[config.mk]
export PLATFORM = asap7
export DESIGN_NAME = decoder_pipe_flat
export DESIGN_NICKNAME = d
export VERILOG_FILES = /design/src/rtl/decoder_pkg.sv /design/src/rtl/decoder_if.sv /design/src/rtl/decoder_skid.sv /design/src/rtl/decoder_pipe.sv /design/src/flat_wrapper.sv
export SDC_FILE = /design/constraint.sdc
export NUM_CORES = 1
export LEC_CHECK = 0
export ABC_CLOCK_PERIOD_IN_PS = 880
export BUFFER_PORTS_ARGS = -buffer_cell BUFx2_ASAP7_75t_R
export CAP_MARGIN = 30
export CORE_ASPECT_RATIO = 0.8
export CORE_MARGIN = 3
export CORE_UTILIZATION = 25
export CORNER = WC
export DETAILED_ROUTE_END_ITERATION = 16
export PLACE_DENSITY = 0.51
export SLEW_MARGIN = 15
export SYNTH_ARGS = -nofsm -noshare
export SYNTH_HDL_FRONTEND = slang
export SYNTH_SLANG_ARGS = --single-unit
[constraint.sdc]
# times in ps, capacitances in fF
create_clock -name clk -period 880 [get_ports clk]
set_clock_uncertainty 5 [all_clocks]
set_input_delay 44 -clock clk [delete_from_list [all_inputs] [get_ports clk]]
set_output_delay 44 -clock clk [all_outputs]
set_load 3 [all_outputs]
[src/rtl/decoder_pkg.sv]
// Shared types and helpers for the streaming binary-to-one-hot decoder.
package decoder_pkg;

  localparam int unsigned DefaultW = 2;

  typedef enum logic [1:0] {
    StEmpty = 2'd0,
    StFull  = 2'd1,
    StSkid  = 2'd2
  } state_e;

  // Widest supported decode; callers cast the result down to 2**W bits.
  function automatic logic [63:0] onehot_of(input logic [5:0] code);
    return 64'd1 << code;
  endfunction

endpackage

[src/rtl/decoder_if.sv]
// Valid/ready input (code) and output (one-hot) streams; in_par exists only with DECODER_PARITY_EN.
interface decoder_if import decoder_pkg::*; #(
  parameter int unsigned W = DefaultW
) ();

  logic                in_valid;
  logic                in_ready;
  logic [W-1:0]        in_code;
`ifdef DECODER_PARITY_EN
  logic                in_par;
`endif
  logic                out_valid;
  logic                out_ready;
  logic [(1<<W)-1:0]   out_onehot;
  logic [W-1:0]        out_code;

  modport master (
    output in_valid, in_code,
`ifdef DECODER_PARITY_EN
    output in_par,
`endif
    input  in_ready,
    input  out_valid, out_onehot, out_code,
    output out_ready
  );

  modport slave (
    input  in_valid, in_code,
`ifdef DECODER_PARITY_EN
    input  in_par,
`endif
    output in_ready,
    output out_valid, out_onehot, out_code,
    input  out_ready
  );

endinterface

[src/rtl/decoder_skid.sv]
// Two-register skid buffer (main drives the output, skid catches one beat under backpressure).
module decoder_skid import decoder_pkg::*; #(
  parameter int unsigned DataW = 8
) (
  input  logic             clk,
  input  logic             rst_n,
  input  logic             in_valid_i,
  output logic             in_ready_o,
  input  logic [DataW-1:0] in_data_i,
  output logic             out_valid_o,
  input  logic             out_ready_i,
  output logic [DataW-1:0] out_data_o
);

  state_e           state_q, state_d;
  logic [DataW-1:0] main_q, main_d;
  logic [DataW-1:0] skid_q, skid_d;
  logic             in_ready_q, in_ready_d;
  logic             acc, tx;

  assign acc         = in_valid_i && in_ready_q;
  assign tx          = (state_q != StEmpty) && out_ready_i;
  assign in_ready_o  = in_ready_q;
  assign out_valid_o = (state_q != StEmpty);
  assign out_data_o  = main_q;

  always_comb begin
    state_d = state_q;
    main_d  = main_q;
    skid_d  = skid_q;
    unique case (state_q)
      StEmpty: begin
        if (acc) begin
          main_d  = in_data_i;
          state_d = StFull;
        end
      end
      StFull: begin
        if (acc && !tx) begin
          skid_d  = in_data_i;
          state_d = StSkid;
        end else if (tx && !acc) begin
          state_d = StEmpty;
        end else if (acc && tx) begin
          main_d = in_data_i;
        end
      end
      StSkid: begin
        if (tx) begin
          main_d  = skid_q;
          state_d = StFull;
        end
      end
      default: state_d = StEmpty;
    endcase
    // Registered ready: derived from where the buffer will be after this edge.
    in_ready_d = (state_d != StSkid);
  end

  always_ff @(posedge clk) begin
    if (!rst_n) begin
      state_q    <= StEmpty;
      main_q     <= '0;
      skid_q     <= '0;
      in_ready_q <= 1'b0;
    end else begin
      state_q    <= state_d;
      main_q     <= main_d;
      skid_q     <= skid_d;
      in_ready_q <= in_ready_d;
    end
  end

endmodule

[src/rtl/decoder_pipe.sv]
// Streaming W-bit code to 2**W one-hot decoder with skid buffering and a transfer counter.
// Optional input parity check enabled by DECODER_PARITY_EN.
module decoder_pipe import decoder_pkg::*; #(
  parameter int unsigned W     = DefaultW,
  parameter int unsigned CNT_W = 16
) (
  input  logic             clk,
  input  logic             rst_n,
  decoder_if.slave         bus,
  output logic             err,
  output logic [CNT_W-1:0] xfer_cnt
);

  localparam int unsigned OW    = 1 << W;
  localparam int unsigned DataW = W + OW;

  logic [OW-1:0]    onehot;
  logic [DataW-1:0] skid_in, skid_out;
  logic             skid_valid, skid_ready, out_valid;
  logic [CNT_W-1:0] cnt_q, cnt_d;

  assign onehot  = OW'(onehot_of(6'(bus.in_code)));
  assign skid_in = {bus.in_code, onehot};

`ifdef DECODER_PARITY_EN
  logic par_ok, err_q, err_d;

  // Bad-parity beats complete the handshake but never reach the buffer.
  assign par_ok     = ~^{bus.in_code, bus.in_par};
  assign skid_valid = bus.in_valid && par_ok;
  assign err_d      = bus.in_valid && skid_ready && !par_ok;
  assign err        = err_q;

  always_ff @(posedge clk) begin
    if (!rst_n) err_q <= 1'b0;
    else        err_q <= err_d;
  end
`else
  assign skid_valid = bus.in_valid;
  assign err        = 1'b0;
`endif

  decoder_skid #(
    .DataW (DataW)
  ) u_skid (
    .clk         (clk),
    .rst_n       (rst_n),
    .in_valid_i  (skid_valid),
    .in_ready_o  (skid_ready),
    .in_data_i   (skid_in),
    .out_valid_o (out_valid),
    .out_ready_i (bus.out_ready),
    .out_data_o  (skid_out)
  );

  assign bus.in_ready   = skid_ready;
  assign bus.out_valid  = out_valid;
  assign bus.out_onehot = skid_out[OW-1:0];
  assign bus.out_code   = skid_out[OW +: W];

  always_comb begin
    cnt_d = cnt_q;
    if (out_valid && bus.out_ready) cnt_d = cnt_q + 1'b1;
  end

  always_ff @(posedge clk) begin
    if (!rst_n) cnt_q <= '0;
    else        cnt_q <= cnt_d;
  end

  assign xfer_cnt = cnt_q;

endmodule

[src/flat_wrapper.sv]
// flat-port wrapper written by rule: the top's interface ports become plain ports
module decoder_pipe_flat import decoder_pkg::*;
#(
  parameter int unsigned W     = DefaultW,
  parameter int unsigned CNT_W = 16
)
  (clk, rst_n, err, xfer_cnt, bus_in_valid, bus_in_code, bus_in_ready, bus_out_valid, bus_out_onehot, bus_out_code, bus_out_ready);
  decoder_if #(.W(W)) bus_i ();
  input  logic clk;
  input  logic rst_n;
  output logic err;
  output logic [CNT_W-1:0] xfer_cnt;
  input wire logic [$bits(bus_i.in_valid)-1:0] bus_in_valid;
  input wire logic [$bits(bus_i.in_code)-1:0] bus_in_code;
  output wire logic [$bits(bus_i.in_ready)-1:0] bus_in_ready;
  output wire logic [$bits(bus_i.out_valid)-1:0] bus_out_valid;
  output wire logic [$bits(bus_i.out_onehot)-1:0] bus_out_onehot;
  output wire logic [$bits(bus_i.out_code)-1:0] bus_out_code;
  input wire logic [$bits(bus_i.out_ready)-1:0] bus_out_ready;
  assign bus_i.in_valid = bus_in_valid;
  assign bus_i.in_code = bus_in_code;
  assign bus_in_ready = bus_i.in_ready;
  assign bus_out_valid = bus_i.out_valid;
  assign bus_out_onehot = bus_i.out_onehot;
  assign bus_out_code = bus_i.out_code;
  assign bus_i.out_ready = bus_out_ready;
  decoder_pipe #(.W(W), .CNT_W(CNT_W)) u_core (.clk(clk), .rst_n(rst_n), .bus(bus_i), .err(err), .xfer_cnt(xfer_cnt));
endmodule
==> reports/results.tsv, run 1 <==
metric	value	unit
rr_worst_depth	4	
synth-simple-area-share	27.17	%
yosysSeqAreaShare	36.86	%
io_buffers	29	
max-clock-path-buffers	2	
fin_area	27.75	µm²
yosys.cell_types.count	30	
drive_gt1_share	33.94	%
ios	31	
crit_slowest_cell	OR5x1	
period_minus_slack	411.9	ps
finalHoldViolations	0	
synthAdderAreaFrac	0	%
die-area	253.7	µm²
clk_latency	79	ps
cts_resized	0	
r2r_end	u_core.xfer_cnt[10]	
finalSetupViolCount	0	
grtUsageTotal	2.341	%
max_stage_delay	126	ps
synth_xor_area_share	1.367	%
critPathMaxFanout	10	
dp_hpwl	380.8	µm
cp.required	935	ps
slew-limit-headroom	48.24	%
die_w	17.07	µm
worstHoldPathType	input pin to register	
viasPerCell	5.880	
cp.arrival	467	ps
start_kind	register	
max-vdd-ir-drop	1024	µV
diodes	0	
wl_per_cell	1.728	µm
drt-initial-drc-count	33	
pwr_density_cell	2555	mW/mm²
fmax	2428	MHz
post-cts-setup-buffers	0	
gp_congestion	0.5119	
critical_path.cell_chain	AND2x2 -> OR5x1 -> OAI21x1 -> AND3x1	
tightest_slew	165.6	ps
crit_buf_inv	0	
numCtsBuffers	5	
rsz0062_at_grt	no	
start_util	26.60	%
grt.m4_usage	1.153	%
globalRoutem2Util	5.159	%
grt_util_m3	3.978	%
end_kind	register	
grt_pass1_wl	767	µm
num_rows	31	
areaGrowthSynthToFinish	13.14	%
maxSlewViolCount	0	
nets	226	
cts.sinks	31	
synth_nets	208	
cts_tree	done	
leakagePower	0.3614	µW
drv_cap	0	
gr-max-usage-layer	M2	
dr.pass1.iters	3	
antenna_left	0	
wl	489	µm
vias	1664	
clk_pin_slew_worst_paths	34	ps
min_path_cells	3	
drcViolationCount	0	
r2r_slack	468	ps
cts-hold-fix-buffers	0	
synth_area	24.52	µm²
die_h	14.86	µm
grt_pass1_vias	1570	
ys_ff_latch	31	
crit_type	register to register	
cp_top_family	simple AND/OR/NAND/NOR gates	
whs_endpoint	u_core.u_skid.state_q[1]	
clockRootBuffer	BUFx4	
synth_compound_area_share	20.69	%
cts_htree_levels	2	
min_period_over_period	46.81	%
synth_comb_area_leader	simple AND/OR/NAND/NOR gates	
ys_warn_count	1	
grt_overflow	0	
grt_max_degree	32	
outcome	complete, no violations	
dpl_cell_area	26.65	µm²
fillCellCount	432	
synth_cells	202	
syn_area_per_cell	0.1214	µm²
hp-start	bus_out_ready	
regToRegStartpoint	u_core.u_skid.state_q[0]	
core_area	92.20	µm²
fin_setup_tns	0	ps
[area by class of cell]
type | count | area [µm²] | share of cell area [%]
Timing Repair Buffer | 29 | 2.114 | 7.620
Multi-Input combinational cell | 116 | 12.07 | 43.51
Tie cell | 1 | 0.04374 | 0.1576
Clock inverter | 2 | 0.1458 | 0.5255
Tap cell | 62 | 1.808 | 6.516
Clock buffer | 6 | 0.9477 | 3.416
Sequential cell | 31 | 9.040 | 32.58
Inverter | 36 | 1.575 | 5.675
[cell usage after synthesis, drive strengths merged]
| cell type | number | area (µm²) |
|---|---|---|
| OR2 | 4 | 0.4374 |
| AO21 | 10 | 0.8748 |
| BUF | 18 | 1.793 |
| NAND2 | 10 | 0.8748 |
| OA21 | 10 | 1.021 |
| OR4 | 7 | 0.7290 |
| AND4 | 3 | 0.3208 |
| AND5 | 1 | 0.1166 |
| NOR2 | 4 | 0.3499 |
| AOI21 | 1 | 0.1166 |
| OR5 | 1 | 0.1166 |
| DFFHQN | 31 | 9.040 |
| AO31 | 1 | 0.2333 |
| OA31 | 2 | 0.4374 |
| XNOR2 | 2 | 0.3353 |
| OR3 | 14 | 1.225 |
| OAI21 | 6 | 0.6998 |
| INV | 36 | 1.575 |
| AND3 | 18 | 1.575 |
| NOR3 | 3 | 0.4811 |
| AOI211 | 1 | 0.1750 |
| OA211 | 13 | 1.516 |
| TIELO | 1 | 0.04374 |
| AND2 | 5 | 0.4374 |
[metrics by stage]
step / util [%] / setup WS (ps) / cells / hold WS [ps] / total power [µW]
2_1_floorplan: - / 509.3 / 202 / 59.02 / 41.47
3_3_place_gp: 28.91 / 472.2 / 275 / 92.85 / 42.50
3_5_place_dp: 28.91 / 468.4 / 275 / 92.43 / 42.46
4_1_cts: 30.09 / 469.4 / 283 / 13.42 / 71.61
5_1_grt: 30.09 / 451.7 / 283 / 15.16 / 72.98
6_report: 30.09 / 468.1 / 283 / 15.57 / 70.88
[tightest hold or removal path, stage by stage]
cell and delay (ps):
BUFx2 33, OAI21x1 16, AND2x2 29
[kinds of logic after synthesis]
group / after synthesis
flops: 31
buf+inv: 54
simple gates: 70
xor+xnor: 2
other cells: 1
compound gates: 44
[worst max path at each step]
stage | start | endpoint | slack [ps] | cells past startpoint
detailed placement | u_core.u_skid.state_q[0] | u_core.xfer_cnt[10] | 468 | 4
CTS | u_core.u_skid.state_q[0] | u_core.xfer_cnt[10] | 469 | 4
floorplan | u_core.xfer_cnt[3] | u_core.xfer_cnt[10] | 509 | 5
global route | u_core.u_skid.state_q[0] | u_core.xfer_cnt[10] | 452 | 4
global placement | u_core.u_skid.state_q[0] | u_core.xfer_cnt[7] | 472 | 4
finish | u_core.u_skid.state_q[0] | u_core.xfer_cnt[10] | 468 | 4
[placed cells by master, fill, tap and decap left out]
master / count
OR2x2: 3
AO31x2: 1
OR4x2: 1
XNOR2x2: 1
OAI21x1: 6
AND2x2: 5
TIELOx1: 1
NOR2x1: 4
NOR3x1: 3
INVx1: 36
AND5x1: 1
OR5x1: 1
INVx3: 2
BUFx24: 1
OR2x6: 1
OA21x2: 10
XNOR2x1: 1
OA31x2: 2
OA211x2: 13
BUFx2: 29
AND3x1: 18
AO21x1: 10
AND4x2: 1
AOI211x1: 1
DFFHQNx1: 31
AOI21x1: 1
AND4x1: 2
BUFx4: 5
NAND2x1: 10
OR4x1: 6
OR3x1: 14
[flip-flops by register name, summed over array words and instances (netlist names)]
| name | flops |
|---|---|
| u_core.u_skid.state_q | 2 |
| u_core.xfer_cnt | 16 |
| u_core.u_skid.skid_q | 6 |
| u_core.u_skid.out_data_o | 6 |
| u_core.u_skid.in_ready_o | 1 |
[report_power, final]
| part | internal, µW | total, µW | switching, µW |
|---|---|---|---|
| logic | 2.95 | 6.75 | 3.55 |
| registers | 33.7 | 34.3 | 0.561 |
| clock network | 17.7 | 29.8 | 12.1 |
[layer usage]
metal	share of wire, %	wire length [µm]	up-vias
M1	-	-	705
M5	5.7	28	0
M3	42	205	68
M6	0	0	0
M2	43	211	868
M7	0	0	-
M4	9.0	44	23
Power figures use the tool's default switching activity.
==> run 2: changes to the inputs <==
- ABC_CLOCK_PERIOD_IN_PS: 880 -> 420
- clock period: 880 -> 420 ps (I/O delays scaled with it)
==> run 2 against run 1 <==
  * Die area stayed put
  * Clock-buffer cell count is 1 higher
  * Sequential power is 110% higher
  * Non-clock buffer count is 12 higher
  * Wire length is 2.9% higher
  * Fmax is 9.9% higher
  * Clock power is 78% higher
  * Critical path type unchanged
  * Highest routed layer unchanged
==> reports/results.tsv, run 2 (synthesis gave the netlist of run 1 again) <==
metric	value	unit	change
leakagePower	0.3745	µW	was 0.3614 µW
die_h	14.86	µm	unchanged
regArea	9.040	µm²	unchanged
crit_type	register to register		unchanged
cp.required	474	ps	was 935 ps
end_kind	register		unchanged
cts.sinks	31		unchanged
numCtsBuffers	5		unchanged
areaGrowthSynthToFinish	15.93	%	was 13.14%
io_buffers	29		unchanged
pwr_density_cell	4898	mW/mm²	was 2555 mW/mm²
wl_m3	218	µm	was 205 µm
wl_per_cell	1.705	µm	was 1.728 µm
multi_input_area	12.07	µm²	unchanged
cts-hold-fix-buffers	1		was 0
post-cts-setup-buffers	0		unchanged
max-clock-path-buffers	2		unchanged
viasPerCell	5.729		was 5.880
dp_hpwl	388.2	µm	was 380.8 µm
slew-limit-headroom	48.33	%	was 48.24%
drcViolationCount	0		unchanged
fillCellCount	425		was 432
setup_slack	45.23	ps	was 468.1 ps
cp.arrival	429	ps	was 467 ps
grt_overflow	0		unchanged
worstHoldPathType	input pin to register		unchanged
drive_gt1_share	37.34	%	was 33.94%
critPathMaxFanout	10		unchanged
rsz0062_at_grt	no		unchanged
clockRootBuffer	BUFx4		unchanged
vias	1690		was 1664
grtUsageTotal	2.407	%	was 2.341%
finalHoldViolations	0		unchanged
gp_congestion	0.5099		was 0.5119
fmax	2668	MHz	was 2428 MHz
clk_latency	79	ps	about the same
drt-initial-drc-count	28		was 33
grt_pass1_wl	794	µm	was 767 µm
core_area	92.20	µm²	unchanged
nets	238		was 226
dp_slack	43.47	ps	was 468.4 ps
diodes	0		unchanged
die-area	253.7	µm²	unchanged
max-vdd-ir-drop	1925	µV	was 1024 µV
cts_resized	0		unchanged
m2_length	225	µm	was 211 µm
final_common_cell	BUFx2		was INVx1
grt_max_degree	32		unchanged
cts_htree_levels	2		unchanged
period_minus_slack	374.8	ps	was 411.9 ps
start_kind	register		unchanged
largest_reg_flops	16		unchanged
clk_pin_slew_worst_paths	32	ps	was 34 ps
ios	31		unchanged
power	139.3	µW	was 70.88 µW
finalSetupViolCount	0		unchanged
min_period_over_period	89.23	%	was 46.81%
fin_setup_tns	0	ps	unchanged
outcome	complete, no violations		unchanged
maxSlewViolCount	0		unchanged
drv_cap	0		unchanged
dr.pass1.iters	2		was 3
fin_util	30.83	%	was 30.09%
start_util	26.60	%	unchanged
wl	503	µm	was 489 µm
layout_common_cells	BUFx2 (41), INVx1 (36), DFFHQNx1 (31), AND3x1 (18), OR3x1 (14)		was INVx1 (36), DFFHQNx1 (31), BUFx2 (29), AND3x1 (18), OR3x1 (14)
tightest_slew	165.3	ps	was 165.6 ps
cts_tree	done		unchanged
die_w	17.07	µm	unchanged
dr_wl_m4	38	µm	was 44 µm
num_rows	31		unchanged
grt_pass1_vias	1588		was 1570
antenna_left	0		unchanged
[run 2: cell types whose count changed in the layout (fill, tap and decap cells not counted)]
cell,previous run,this run
BUFx10,0,1
BUFx2,29,41
BUFx24,1,0
BUFx4f,0,1
INVx3,2,1
[run 2: area by class of cell]
| cell class | instances | area share (%) |
|---|---|---|
| Timing Repair Buffer | 41 | 10.51 |
| Tie cell | 1 | 0.1538 |
| Clock inverter | 1 | 0.2564 |
| Inverter | 36 | 5.538 |
| Clock buffer | 7 | 2.923 |
| Tap cell | 62 | 6.359 |
| Sequential cell | 31 | 31.79 |
| Multi-Input combinational cell | 116 | 42.46 |
[run 2: final timing paths]
path / start / cells after the start / slack (ps) / to
setup / recovery: u_core.u_skid.state_q[0] / 4 / 45 / u_core.xfer_cnt[9]
hold / removal: bus_in_code[0] / 2 / 3 / u_core.u_skid.skid_q[4]
setup reg to reg: u_core.u_skid.state_q[0] / 4 / 45 / u_core.xfer_cnt[9]
hold reg to reg: u_core.u_skid.skid_q[2] / 2 / 93 / u_core.u_skid.skid_q[2]
[run 2: worst max-delay path, cell delays in order (launching register included)]
cell and delay [ps]:
DFFHQNx1 101, AND2x2 54, OR5x1 124, OAI21x1 30, AND3x1 40
[run 2: layer usage]
metal	vias to the layer above	track usage, %	part of all wire (%)
M6	0	0	0
M1	729	-	-
M2	882	5.640	45
M3	56	4.139	43
M7	-	0	0
M4	23	0.9972	7.6
M5	0	1.029	4.2
[run 2: metrics by stage]
stage	area [µm²]	hold slack, ps	std cells
4_1_cts	28.43	1.125	295
3_5_place_dp	27.45	82.60	286
5_1_grt	28.43	0.2238	295
2_1_floorplan	24.52	36.02	202
3_3_place_gp	27.45	82.41	286
6_report	28.43	2.848	295
[run 2: power by group]
part	switching [µW]	total, µW	internal (µW)	leakage (µW)
registers	0.813	71.5	70.6	0.0798
logic	7.86	14.6	6.49	0.279
clock network	24.4	53.1	28.7	0.0154
total	33.1	139	106	0.375
